==> src/rtl/reg_bank_pkg.sv <==
// Shared types and defaults for the parameter register bank arbiter.
// Used by reg_bank_arbiter and rr_arbiter_pick.
package reg_bank_pkg;

  typedef enum logic [1:0] {
    IDLE,
    ACCESS,
    RESP
  } state_t;

  localparam int DATA_W_DEF    = 8;
  localparam int NUM_REGS_DEF  = 8;
  localparam int LOCK_REG_ADDR = 0;

endpackage

==> src/rtl/reg_bank_arbiter_pick.sv <==
// Combinational round-robin picker: first set request at or after ptr.
// Instantiated once by reg_bank_arbiter.
module rr_arbiter_pick #(
  parameter int NUM_REQ = 3,
  parameter int IDX_W   = 2
) (
  input  logic [NUM_REQ-1:0] req,
  input  logic [IDX_W-1:0]   ptr,
  output logic [IDX_W-1:0]   winner,
  output logic               any_req
);

  always_comb begin
    int s;
    logic [IDX_W-1:0] idx;
    s       = 0;
    idx     = '0;
    winner  = '0;
    any_req = 1'b0;
    for (int k = 0; k < NUM_REQ; k++) begin
      s = int'(ptr) + k;
      if (s >= NUM_REQ) s = s - NUM_REQ;
      idx = IDX_W'(s);
      if (!any_req && req[idx]) begin
        any_req = 1'b1;
        winner  = idx;
      end
    end
  end

endmodule

==> src/rtl/reg_bank_arbiter.sv <==
// Round-robin shared access to the parameter register bank.
// REG_BANK_ARB_ERR_EN adds rsp_err and the register-0 write lock.
module reg_bank_arbiter
  import reg_bank_pkg::*;
#(
  parameter int NUM_REQ  = 3,
  parameter int NUM_REGS = NUM_REGS_DEF,
  parameter int DATA_W   = DATA_W_DEF,
  parameter int ADDR_W   = 3
) (
  input  logic                       clk,
  input  logic                       n_rst,
  input  logic [NUM_REQ-1:0]         req_valid,
  input  logic [NUM_REQ-1:0]         req_write,
  input  logic [NUM_REQ*ADDR_W-1:0]  req_addr,
  input  logic [NUM_REQ*DATA_W-1:0]  req_wdata,
  output logic [NUM_REQ-1:0]         req_ready,
  output logic [NUM_REQ-1:0]         rsp_valid,
  output logic [DATA_W-1:0]          rsp_rdata,
  output logic [NUM_REGS-1:0]        load_enable,
  output logic [DATA_W-1:0]          parallel_in,
  input  logic [NUM_REGS*DATA_W-1:0] bank_rdata
`ifdef REG_BANK_ARB_ERR_EN
  ,
  output logic                       rsp_err
`endif
);

  localparam int IDX_W = (NUM_REQ > 1) ? $clog2(NUM_REQ) : 1;

  state_t              state_q, state_d;
  logic [IDX_W-1:0]    ptr_q, ptr_d;
  logic [IDX_W-1:0]    win_q, win_d;
  logic                wr_q, wr_d;
  logic [ADDR_W-1:0]   addr_q, addr_d;
  logic [DATA_W-1:0]   wdata_q, wdata_d;
  logic [DATA_W-1:0]   rdata_q, rdata_d;

  logic [IDX_W-1:0]    pick;
  logic                any_req;
  logic                in_range;
  logic                lock_blk;

  rr_arbiter_pick #(
    .NUM_REQ (NUM_REQ),
    .IDX_W   (IDX_W)
  ) u_pick (
    .req     (req_valid),
    .ptr     (ptr_q),
    .winner  (pick),
    .any_req (any_req)
  );

  assign in_range = int'(addr_q) < NUM_REGS;

`ifdef REG_BANK_ARB_ERR_EN
  // Only requester 0 (host port) may write the lock register.
  assign lock_blk = wr_q && (int'(addr_q) == LOCK_REG_ADDR)
                    && (win_q != '0);
  assign rsp_err  = (state_q == RESP) && (!in_range || lock_blk);
`else
  assign lock_blk = 1'b0;
`endif

  always_comb begin
    state_d     = state_q;
    ptr_d       = ptr_q;
    win_d       = win_q;
    wr_d        = wr_q;
    addr_d      = addr_q;
    wdata_d     = wdata_q;
    rdata_d     = rdata_q;
    req_ready   = '0;
    rsp_valid   = '0;
    rsp_rdata   = '0;
    load_enable = '0;
    parallel_in = '0;
    unique case (state_q)
      IDLE: begin
        if (any_req) begin
          state_d = ACCESS;
          win_d   = pick;
          for (int i = 0; i < NUM_REQ; i++) begin
            if (pick == IDX_W'(i)) begin
              wr_d    = req_write[i];
              addr_d  = req_addr[i*ADDR_W +: ADDR_W];
              wdata_d = req_wdata[i*DATA_W +: DATA_W];
            end
          end
        end
      end
      ACCESS: begin
        state_d          = RESP;
        req_ready[win_q] = 1'b1;
        rdata_d          = '0;
        if (wr_q) begin
          if (in_range && !lock_blk) begin
            load_enable = NUM_REGS'(1) << addr_q;
            parallel_in = wdata_q;
          end
        end else begin
          for (int j = 0; j < NUM_REGS; j++) begin
            if (addr_q == ADDR_W'(j))
              rdata_d = bank_rdata[j*DATA_W +: DATA_W];
          end
        end
      end
      RESP: begin
        state_d          = IDLE;
        rsp_valid[win_q] = 1'b1;
        rsp_rdata        = rdata_q;
        if (win_q == IDX_W'(NUM_REQ - 1)) ptr_d = '0;
        else ptr_d = win_q + IDX_W'(1);
      end
      default: state_d = IDLE;
    endcase
  end

  always_ff @(posedge clk or negedge n_rst) begin
    if (!n_rst) begin
      state_q <= IDLE;
      ptr_q   <= '0;
      win_q   <= '0;
      wr_q    <= 1'b0;
      addr_q  <= '0;
      wdata_q <= '0;
      rdata_q <= '0;
    end else begin
      state_q <= state_d;
      ptr_q   <= ptr_d;
      win_q   <= win_d;
      wr_q    <= wr_d;
      addr_q  <= addr_d;
      wdata_q <= wdata_d;
      rdata_q <= rdata_d;
    end
  end

endmodule

==> config.mk <==
export PLATFORM = ihp-sg13g2
export DESIGN_NAME = reg_bank_arbiter
export DESIGN_NICKNAME = d
export VERILOG_FILES = /design/src/rtl/reg_bank_pkg.sv /design/src/rtl/reg_bank_arbiter_pick.sv /design/src/rtl/reg_bank_arbiter.sv
export SDC_FILE = /design/constraint.sdc
export NUM_CORES = 1
export LEC_CHECK = 0
export ABC_AREA = 0
export BUFFER_PORTS_ARGS = -buffer_cell sg13g2_buf_2
export CAP_MARGIN = 20
export CORE_AREA = 20 20 94 133
export CTS_CLUSTER_SIZE = 8
export DETAILED_ROUTE_END_ITERATION = 16
export DIE_AREA = 0 0 114 153
export PLACE_DENSITY = 0.93
export SKIP_CTS_REPAIR_TIMING = 1
export SLEW_MARGIN = 15
export SYNTH_ARGS = -nofsm -noshare
export SYNTH_HDL_FRONTEND = slang
export SYNTH_SLANG_ARGS = --single-unit
==> constraint.sdc <==
create_clock -name clk -period 1.25 [get_ports clk]
set_input_delay 0.125 -clock clk [delete_from_list [all_inputs] [get_ports clk]]
set_output_delay 0.125 -clock clk [all_outputs]
set_load 0.05 [all_outputs]
* After elaboration in Yosys (flattened, before gate mapping) *
Cells that the tools add are included.

storage, ports and cells
  flip-flop bits (word level) = 26
  bits in latches = 0
  RAM bits = 0
  ROM bits = 0
  output and inout bits = 30
  word-level logic and storage cells = 91
  memories = 0

cells by class
  add/subtract/negate cells = 6
  $mul = 0
  div/mod/pow operators = 0
  magnitude comparators = 8
  eq/ne operators = 13
  shift operators = 1
  muxes and demuxes = 45
  bitwise logic cells = 0
  reduce and logical (&&, ||, !) cells = 11

operator list
  kind                                                               number
  two-way mux 8 bit                                                  17
  two-way mux 2 bit                                                  8
  two-way mux 3 bit                                                  5
  equality test 3 bit, second input constant                         4
  less-than comparator 2 x 3 -> 1 bit, second input constant         4
  two-way mux 1 bit                                                  10
  << shifter 1 x 3 -> 8 bit, first input constant                    1
  binary-select mux 1 bit (select 2 bit)                             3
  equality test 2 bit, second input constant                         3
  equality test 3 x 2 -> 1 bit, second input constant                2
  greater-or-equal comparator 3 x 2 -> 1 bit, second input constant  2
  equality test 2 x 1 -> 1 bit, second input constant                2
  zero test 2 bit                                                    2
  case mux 2 bit (2 select lines)                                    1
  subtractor 2 x 1 -> 2 bit, second input constant                   2
  adder 2 x 1 -> 3 bit, second input constant                        1
  adder 2 x 2 -> 3 bit, second input constant                        1
  equality test 3 x 1 -> 1 bit, second input constant                1
  logical AND 1 bit                                                  3
  zero test 3 bit                                                    1
  AND reduction 3 bit                                                1
  nonzero test 3 bit                                                 1
  adder 2 x 1 -> 2 bit, second input constant                        1
  demux 1 bit (select 2 bit)                                         1
  6 further kinds                                                    7

* Logic depth before layout (Yosys ltp) *
Gate-level depths: netlist (run 1).

  depth after elaboration = 15
  gate-level depth with buffers = 7

* Cells and area by module *
From an unflattened synthesis (run 1), not the netlist that was laid out.

unflattened totals
  cells, all modules = 279
  area, all modules = 3986.0 µm²

by module, submodules not included
  module            times used  cells each  area an instance (µm²)
  reg_bank_arbiter  1           269         3889.8
  rr_arbiter_pick   1           10          96.2

* Least setup slack after synthesis (run 1) *
Ideal clock, no wire load.

  kind = register to output
  from = register state_q[1]
  to = output port load_enable[0]
  data arrival time = 1.206 ns
  path slack = -0.081 ns
  stages on the path, launching flop included = 5
  path buffers = 0
  path through = dfrbpq_1 > nand2b_1 > inv_1 > nand2_1 > nor4_1

on the way
  cells in the longest elaborated chain, start to end = 2

ends and longest elaborated chain
  item                          RTL line                 text
  start: declaration            reg_bank_arbiter.sv:31   state_t state_q, state_d;
  start signal: assignment      reg_bank_arbiter.sv:129  state_q <= state_d;
  equality test 2 x 1 -> 1 bit  reg_bank_arbiter.sv:78   unique case (state_q)
  two-way mux 8 bit             reg_bank_arbiter.sv:78
  end: declaration              reg_bank_arbiter.sv:20   output logic [NUM_REGS-1:0] load_enable,

No other way between the ends.

* Worst setup path after layout (run 1) *
  from = register state_q[1]
  to = output port load_enable[7]

Same word-level chain as after synthesis.

==> metrics.md, run 1 <==
| Metric | Value |
|---|---|
| Via count of the routed design | 2521 |
| Max Slew Vio Count | 0 |
| Type of the most critical hold path | in -> async |
| # setup viols final | 0 |
| Sequential fraction of the synthesis area | 34.5% |
| Antenna-violating nets left | 0 |
| R2R Path Start | ptr_q[1]$_DFFE_PN0P_ |
| NetSw | 0.00183 W |
| Status | finished, final reports clean |
| Int Power | 0.00294 W |
| Rel. slew slack | 88.9% |
| Initial drt markers | 195 |
| Period utilization | 94.4% |
| Arrival @ worst endpoint | 1.06 ns |
| Setup Skew | 0.00596 ns |
| Sequential share of power | 39.5% |
| CTS Buf Count | 5 |
| Post-Syn Area | 3700 µm² |
| Fillcell total | 408 |
| Core area | 8050 µm² |
| Final count of hold timing violations | 0 |
| Maximum clock rate | 0.847 GHz |
| Synth cell types | 24 |
| Data required, critical path | 1.12 ns |
| First-pass GRT wire length | 16900 µm |
| Minimum clock period | 1.18 ns |
| Clock Power Share | 6.9% |
| Pwr/cell area | 904 nW/µm² |
| Top_reg_cell synth | dfrbpq_1 |
| Clock slew at reported path FFs | 0.05 ns |
| CP Launch Point | state_q[1]$_DFFE_PN0P_ |
| Die Width | 114 µm |
| Synth area leader | dfrbpq_1 |
| Crit end category | output port |
| Startpoint types | register |
| Row cnt | 29 |
| Synth top area share | 34.5% |
| Worst skew pair latency | 0.20 ns |
| Area delta synth->final | 42.7% |
| Initial core utilization | 45.9% |
| Grt total ovfl | 0 |
| CP max FO | 6 |
| Total clock sinks | 26 |
| Initial antenna violation count | 0 |
| Sw Ratio | 38.3% |
| DR WL/cell | 26.8 µm |
| Die Area | 17400 µm² |
| Max-fanout violation count | 0 |
| DP HPWL | 9930 µm |
| Io pins | 135 |
| Final instance count without filler cells | 431 |
| Power Total | 0.00477 W |
| Routability cong. | 0.617 |
| Post-Syn Instances | 274 |
| CTS H-tree lvls | 2 |
| Chip height | 153 µm |
| IO buf count | 134 |
| Top post-synthesis cells by area | dfrbpq_1 (34%), o21ai_1 (11%), mux2_1 (8.8%) |
| Synth Area per Inst | 13.5 µm² |
| Count leader, synth | o21ai_1 |
| Share of post-route cells with drive strength above 1 | 36.4% |
| Max Cap Violations | 0 |
| Total routed wirelength | 11600 µm |
| DP Cell Count | 421 |
| Leakage power total | 214 nW |
| Number of global-route vias before repair | 2406 |
| Synth Register Bits | 26 |
| CTS tree | done |
| Comb pwr share | 53.6% |
| Crit Path Class | reg -> out |
| Post-DR vias/cell | 5.85 |
| Diodes inserted | 0 |
| YS warnings | 1 |
| Iteration count of the initial detailed-routing pass | 4 |
| Synth top cells by count | o21ai_1 (44), nand2_1 (39), dfrbpq_1 (26), nand2b_1 (26), and2_1 (23) |
| Worst-Margin Slew | 0.278 ns |
| Clock root cell | buf_4 |
| Gr usage total | 8.94% |
| Final Util | 65.5% |
| VDD IR-drop max | 25.3 mV |
| Synthesized net count | 379 |
| Tap Cells | 0 |
| DRC Markers | 0 |
| Final nets | 536 |
| Largest net degree at the start of global routing | 9 |
| Max Root-Sink Buffers | 2 |
metrics by stage:
step	hold slack [ns]	TNS [ns]	worst slack, ns	cell area [µm²]
floorplan	0.222	-0.161	-0.0807	3700
global placement	0.273	0	0.152	5050
detailed placement	0.278	0	0.0954	5050
CTS	0.133	-0.604	-0.0807	5130
global route	0.130	-0.0584	-0.0162	5270
finish	0.138	0	0.0694	5270
state kept, by name, summed over array words and instances (netlist names):
register / count
rdata_q: 8
wdata_q: 8
addr_q: 3
ptr_q: 2
state_q: 2
win_q: 2
wr_q: 1
routing by layer:
| layer | track usage (%) | vias up | wire, µm | part of all wire, % |
|---|---|---|---|---|
| Metal1 | - | 1279 | - | - |
| Metal2 | 23.8 | 1145 | 6060 | 52 |
| Metal3 | 13.0 | 97 | 4880 | 42 |
| Metal4 | 0 | 0 | 619 | 5.4 |
| Metal5 | 0 | - | 0 | 0 |
cells in the final DEF, fill, tap and decap left out:
cell type,netlist,layout
buf_1,11,24
buf_8,0,5
buf_2,7,128
and2_1,23,23
a21oi_1,9,9
nand3_1,5,5
nand4_1,1,1
nor2b_1,10,10
inv_2,0,1
nand3b_1,1,1
o21ai_1,44,44
a221oi_1,3,3
nor4_1,2,1
dfrbpq_1,26,24
mux2_1,18,18
and3_1,1,1
a22oi_1,9,9
nor2_1,10,10
dfrbpq_2,0,2
nor2_2,1,1
nand2b_1,26,26
buf_4,1,17
a21o_1,15,15
nand2_2,0,2
mux4_1,1,1
nand2_1,39,37
nor3_1,6,6
nor4_2,0,1
inv_1,5,6
critical path, cell delays in order, from the launching register on:
cell and delay, ns:
dfrbpq_2 0.20, nand2b_1 0.11, inv_2 0.08, and2_1 0.14
nand2_2 0.10, nor2_1 0.09, buf_4 0.14
worst paths after layout:
kind,endpoint,slack (ns),cells after the start
max,load_enable[7],0.07,6
min,state_q[0]$_DFFE_PN0P_,0.14,1
max reg2reg,addr_q[1]$_DFFE_PN0P_,0.10,7
min reg2reg,rdata_q[6]$_DFFE_PN0P_,0.29,2
max in group asynchronous,rdata_q[6]$_DFFE_PN0P_,0.81,2
min in group clk,wr_q$_DFFE_PN0P_,0.18,4
kinds of logic (layout without fill, tap and decap cells):
family	Yosys count	in the layout	synth area share, %
AO/OA/AOI/OAI	80	80	22.0
buffers and inverters	24	181	5.01
flip-flops	26	26	34.5
multiplexers	19	19	9.87
AND/OR/NAND/NOR	125	125	28.7
power by group through the flow:
stage | Sequential, W | Clock, W | Combinational, W
after global routing | 0.00191 | 0.000360 | 0.00279
after floorplan | 0.00179 | 0 | 0.00177
final | 0.00188 | 0.000329 | 0.00255
after CTS | 0.00187 | 0.000337 | 0.00246
after global placement | 0.00187 | 0 | 0.00235
after detailed placement | 0.00189 | 0 | 0.00245
final cells by class:
class	instances	area (µm²)	area share, %
Clock buffer	5	72.6	1.38
Clock inverter	2	10.9	0.206
Inverter	5	29.0	0.551
Multi-Input combinational cell	224	2260	42.8
Sequential cell	26	1280	24.2
Timing Repair Buffer	169	1630	30.9
Power figures use the tool's default switching activity.
==> run 2, diff against run 1 <==
--- a/config.mk
+++ b/config.mk
@@ -8,13 +8,14 @@
 export ABC_AREA = 0
 export BUFFER_PORTS_ARGS = -buffer_cell sg13g2_buf_2
 export CAP_MARGIN = 20
-export CORE_AREA = 20 20 94 133
+export CORE_AREA = 20 20 100 142
 export CTS_CLUSTER_SIZE = 8
 export DETAILED_ROUTE_END_ITERATION = 16
-export DIE_AREA = 0 0 114 153
-export PLACE_DENSITY = 0.93
+export DIE_AREA = 0 0 120 162
+export PLACE_DENSITY = 0.89
 export SKIP_CTS_REPAIR_TIMING = 1
 export SLEW_MARGIN = 15
 export SYNTH_ARGS = -nofsm -noshare
 export SYNTH_HDL_FRONTEND = slang
+export SYNTH_HIERARCHICAL = 1
 export SYNTH_SLANG_ARGS = --single-unit
==> constraint.sdc (replaced) <==
create_clock -name clk -period 1 [get_ports clk]
set_input_delay 0.1 -clock clk [delete_from_list [all_inputs] [get_ports clk]]
set_output_delay 0.1 -clock clk [all_outputs]
set_load 0.05 [all_outputs]
==> metrics.md, run 2 <==
| Metric | Value |
|---|---|
| CP max FO | 8 (was 6) |
| CTS Buf Count | 5 (unchanged) |
| Startpoint types | register (unchanged) |
| Crit Path Class | reg -> out (unchanged) |
| Synth Area per Inst | 14.3 µm² (was 13.5 µm²) |
| Worst skew pair latency | 0.19 ns (was 0.20 ns) |
| Type of the most critical hold path | in -> reg (was in -> async) |
| DP Cell Count | 448 (was 421) |
| Number of global-route vias before repair | 2598 (was 2406) |
| First-pass GRT wire length | 18200 µm (was 16900 µm) |
| Core area | 9340 µm² (was 8050 µm²) |
| Final nets | 579 (was 536) |
| Final instance count without filler cells | 475 (was 431) |
| Clock root cell | buf_4 (unchanged) |
| Clock slew at reported path FFs | 0.05 ns (about the same) |
| Initial core utilization | 42.7% (was 45.9%) |
| Max Root-Sink Buffers | 2 (unchanged) |
| DR WL/cell | 30.2 µm (was 26.8 µm) |
| Initial drt markers | 303 (was 195) |
| Max Cap Violations | 0 (unchanged) |
| Post-DR vias/cell | 6.24 (was 5.85) |
| # setup viols final | 35 (was 0) |
| Iteration count of the initial detailed-routing pass | 4 (unchanged) |
| IO buf count | 134 (unchanged) |
| Diodes inserted | 0 (unchanged) |
| Die Width | 120 µm (was 114 µm) |
| Die Area | 19400 µm² (was 17400 µm²) |
| Synth top cells by count | dfrbpq_1 (26), o21ai_1 (24), nand2b_1 (23), and2_1 (21), nor2_1 (19) (was o21ai_1 (44), nand2_1 (39), dfrbpq_1 (26), nand2b_1 (26), and2_1 (23)) |
| CTS H-tree lvls | 2 (unchanged) |
| DRC Markers | 0 (unchanged) |
| Data required, critical path | 0.90 ns (was 1.12 ns) |
| Routability cong. | 0.543 (was 0.617) |
| Setup TNS Final | -3.62 ns (was 0 ns) |
| Setup Skew | 0.00265 ns (was 0.00596 ns) |
| Period utilization | 123% |
| Antenna-violating nets left | 0 (unchanged) |
| Max-fanout violation count | 0 (unchanged) |
| Synthesized net count | 384 (was 379) |
| Leakage power total | 249 nW (was 214 nW) |
| Count leader, synth | dfrbpq_1 (was o21ai_1) |
| Sequential fraction of the synthesis area | 32.0% (was 34.5%) |
| Place WS | -0.141 ns (was 0.0954 ns) |
| Rel. slew slack | 90.8% (was 88.9%) |
| Synth Register Bits | 26 (unchanged) |
| Chip height | 162 µm (was 153 µm) |
| Row cnt | 31 (was 29) |
| Crit end category | output port (unchanged) |
| Initial antenna violation count | 0 (unchanged) |
| Largest net degree at the start of global routing | 9 (unchanged) |
| Worst setup margin | -0.225 ns (was 0.0694 ns) |
| Post-Syn Instances | 279 (was 274) |
| Io pins | 135 (unchanged) |
| Minimum clock period | 1.23 ns |
| Area delta synth->final | 63.6% (was 42.7%) |
| Worst-Margin Slew | 0.231 ns (was 0.278 ns) |
| CTS tree | done (unchanged) |
| Synth top area share | 32.0% (was 34.5%) |
| Synth area leader | dfrbpq_1 (unchanged) |
| Pwr/cell area | 1160 nW/µm² (was 904 nW/µm²) |
| Total clock sinks | 26 (unchanged) |
| Post-Syn Area | 3990 µm² (was 3700 µm²) |
| Gr usage total | 8.54% (was 8.94%) |
| DP HPWL | 10900 µm (was 9930 µm) |
| Most frequent cells in the layout | buf_2 (119), buf_1 (44), buf_8 (35) (was buf_2 (128), o21ai_1 (44), nand2_1 (37)) |
| VDD IR-drop max | 9.49 mV (was 25.3 mV) |
| Max Slew Vio Count | 0 (unchanged) |
| Grt total ovfl | 0 (unchanged) |
| RSZ-0062 raised after global routing | yes |
| Share of post-route cells with drive strength above 1 | 44.2% (was 36.4%) |
| Via count of the routed design | 2966 (was 2521) |
| Synth cell types | 32 (was 24) |
| Most common cell after layout, fill and taps aside | buf_2 (unchanged) |
| Top post-synthesis cells by area | dfrbpq_1 (32%), mux2_1 (7.3%), a221oi_1 (5.5%) (was dfrbpq_1 (34%), o21ai_1 (11%), mux2_1 (8.8%)) |
| Violated checks | negative setup slack |
| Tap Cells | 0 (unchanged) |
| Total routed wirelength | 14300 µm (was 11600 µm) |
| Top_reg_cell synth | dfrbpq_1 (unchanged) |
| Status | complete, but fails checks (was finished, final reports clean) |
| Arrival @ worst endpoint | 1.13 ns (was 1.06 ns) |
| YS warnings | 4 (was 1) |
| Final count of hold timing violations | 0 (unchanged) |
| Top Registers | rdata_q: 8 flops, wdata_q: 8 flops, addr_q: 3 flops (unchanged) |
| Maximum clock rate | 0.816 GHz |
run 2: cell count changes after synthesis, sizes merged, moves of 4 or more:
cell / change
nand2: -22
o21ai: -20
a221oi: +12
nor4: +11
a21o: -10
or2: +10
nor2: +9
inv: +6
a21oi: +4
run 2: logic make-up after synthesis:
group	Yosys count	synth area share [%]
simple gates	138	31.4
compound gates	64	17.5
buf+inv	31	8.06
flops	26	32.0
mux	20	11.1
run 2: worst paths after layout:
path                                   startpoint                endpoint  slack [ns]  cells after the start
max                        state_q[1]$_DFFE_PN0P_          load_enable[4]       -0.23                      6
min                                   req_addr[4]   addr_q[1]$_DFFE_PN0P_        0.11                      3
max reg2reg                  ptr_q[1]$_DFFE_PN0P_   addr_q[2]$_DFFE_PN0P_       -0.18                      8
min reg2reg                rdata_q[4]$_DFFE_PN0P_  rdata_q[4]$_DFFE_PN0P_        0.29                      2
max in group asynchronous                   n_rst  rdata_q[3]$_DFFE_PN0P_        0.58                      2
min in group asynchronous                   n_rst    win_q[1]$_DFFE_PN0P_        0.12                      1
run 2: where the power goes:
| group | total, W | switching, W | internal (W) |
|---|---|---|---|
| clock network | 0.000429 | 0.000227 | 0.000202 |
| logic | 0.00472 | 0.00232 | 0.00240 |
| registers | 0.00239 | 0.000277 | 0.00211 |
| total | 0.00754 | 0.00282 | 0.00471 |
run 2: per-layer routing:
metal   track usage [%]  wire length, µm  share of wire, %  vias to the layer above
Metal5                0                0                 0                        -
Metal4            0.292             1350               9.4                        0
Metal3             12.1             5490                38                      191
Metal2             23.1             7490                52                     1357
Metal1                -                -                 -                     1418
run 2: layout make-up:
class | count | area [µm²]
Inverter | 11 | 68.9
Sequential cell | 26 | 1280
Clock inverter | 2 | 10.9
Timing Repair Buffer | 208 | 2500
Clock buffer | 6 | 79.8
Fill cell | 404 | 2810
Multi-Input combinational cell | 222 | 2580
run 2: worst max-delay path: stages (launching register included):
cell and delay (ns):
dfrbpq_2 0.20, nand2b_1 0.10, inv_2 0.06, nand2_2 0.14, buf_1 0.13, nor4_2 0.16, buf_8 0.14
run 2: per-stage QoR:
step           util (%)  power (W)  cell area, µm²  hold slack, ns
6_report           69.9    0.00754            6520           0.109
5_1_grt            69.9    0.00789            6520           0.108
4_1_cts            59.7    0.00639            5570           0.105
3_5_place_dp       58.7    0.00596            5480           0.278
3_3_place_gp       58.7    0.00582            5480           0.274
2_1_floorplan         -    0.00494            4060           0.197
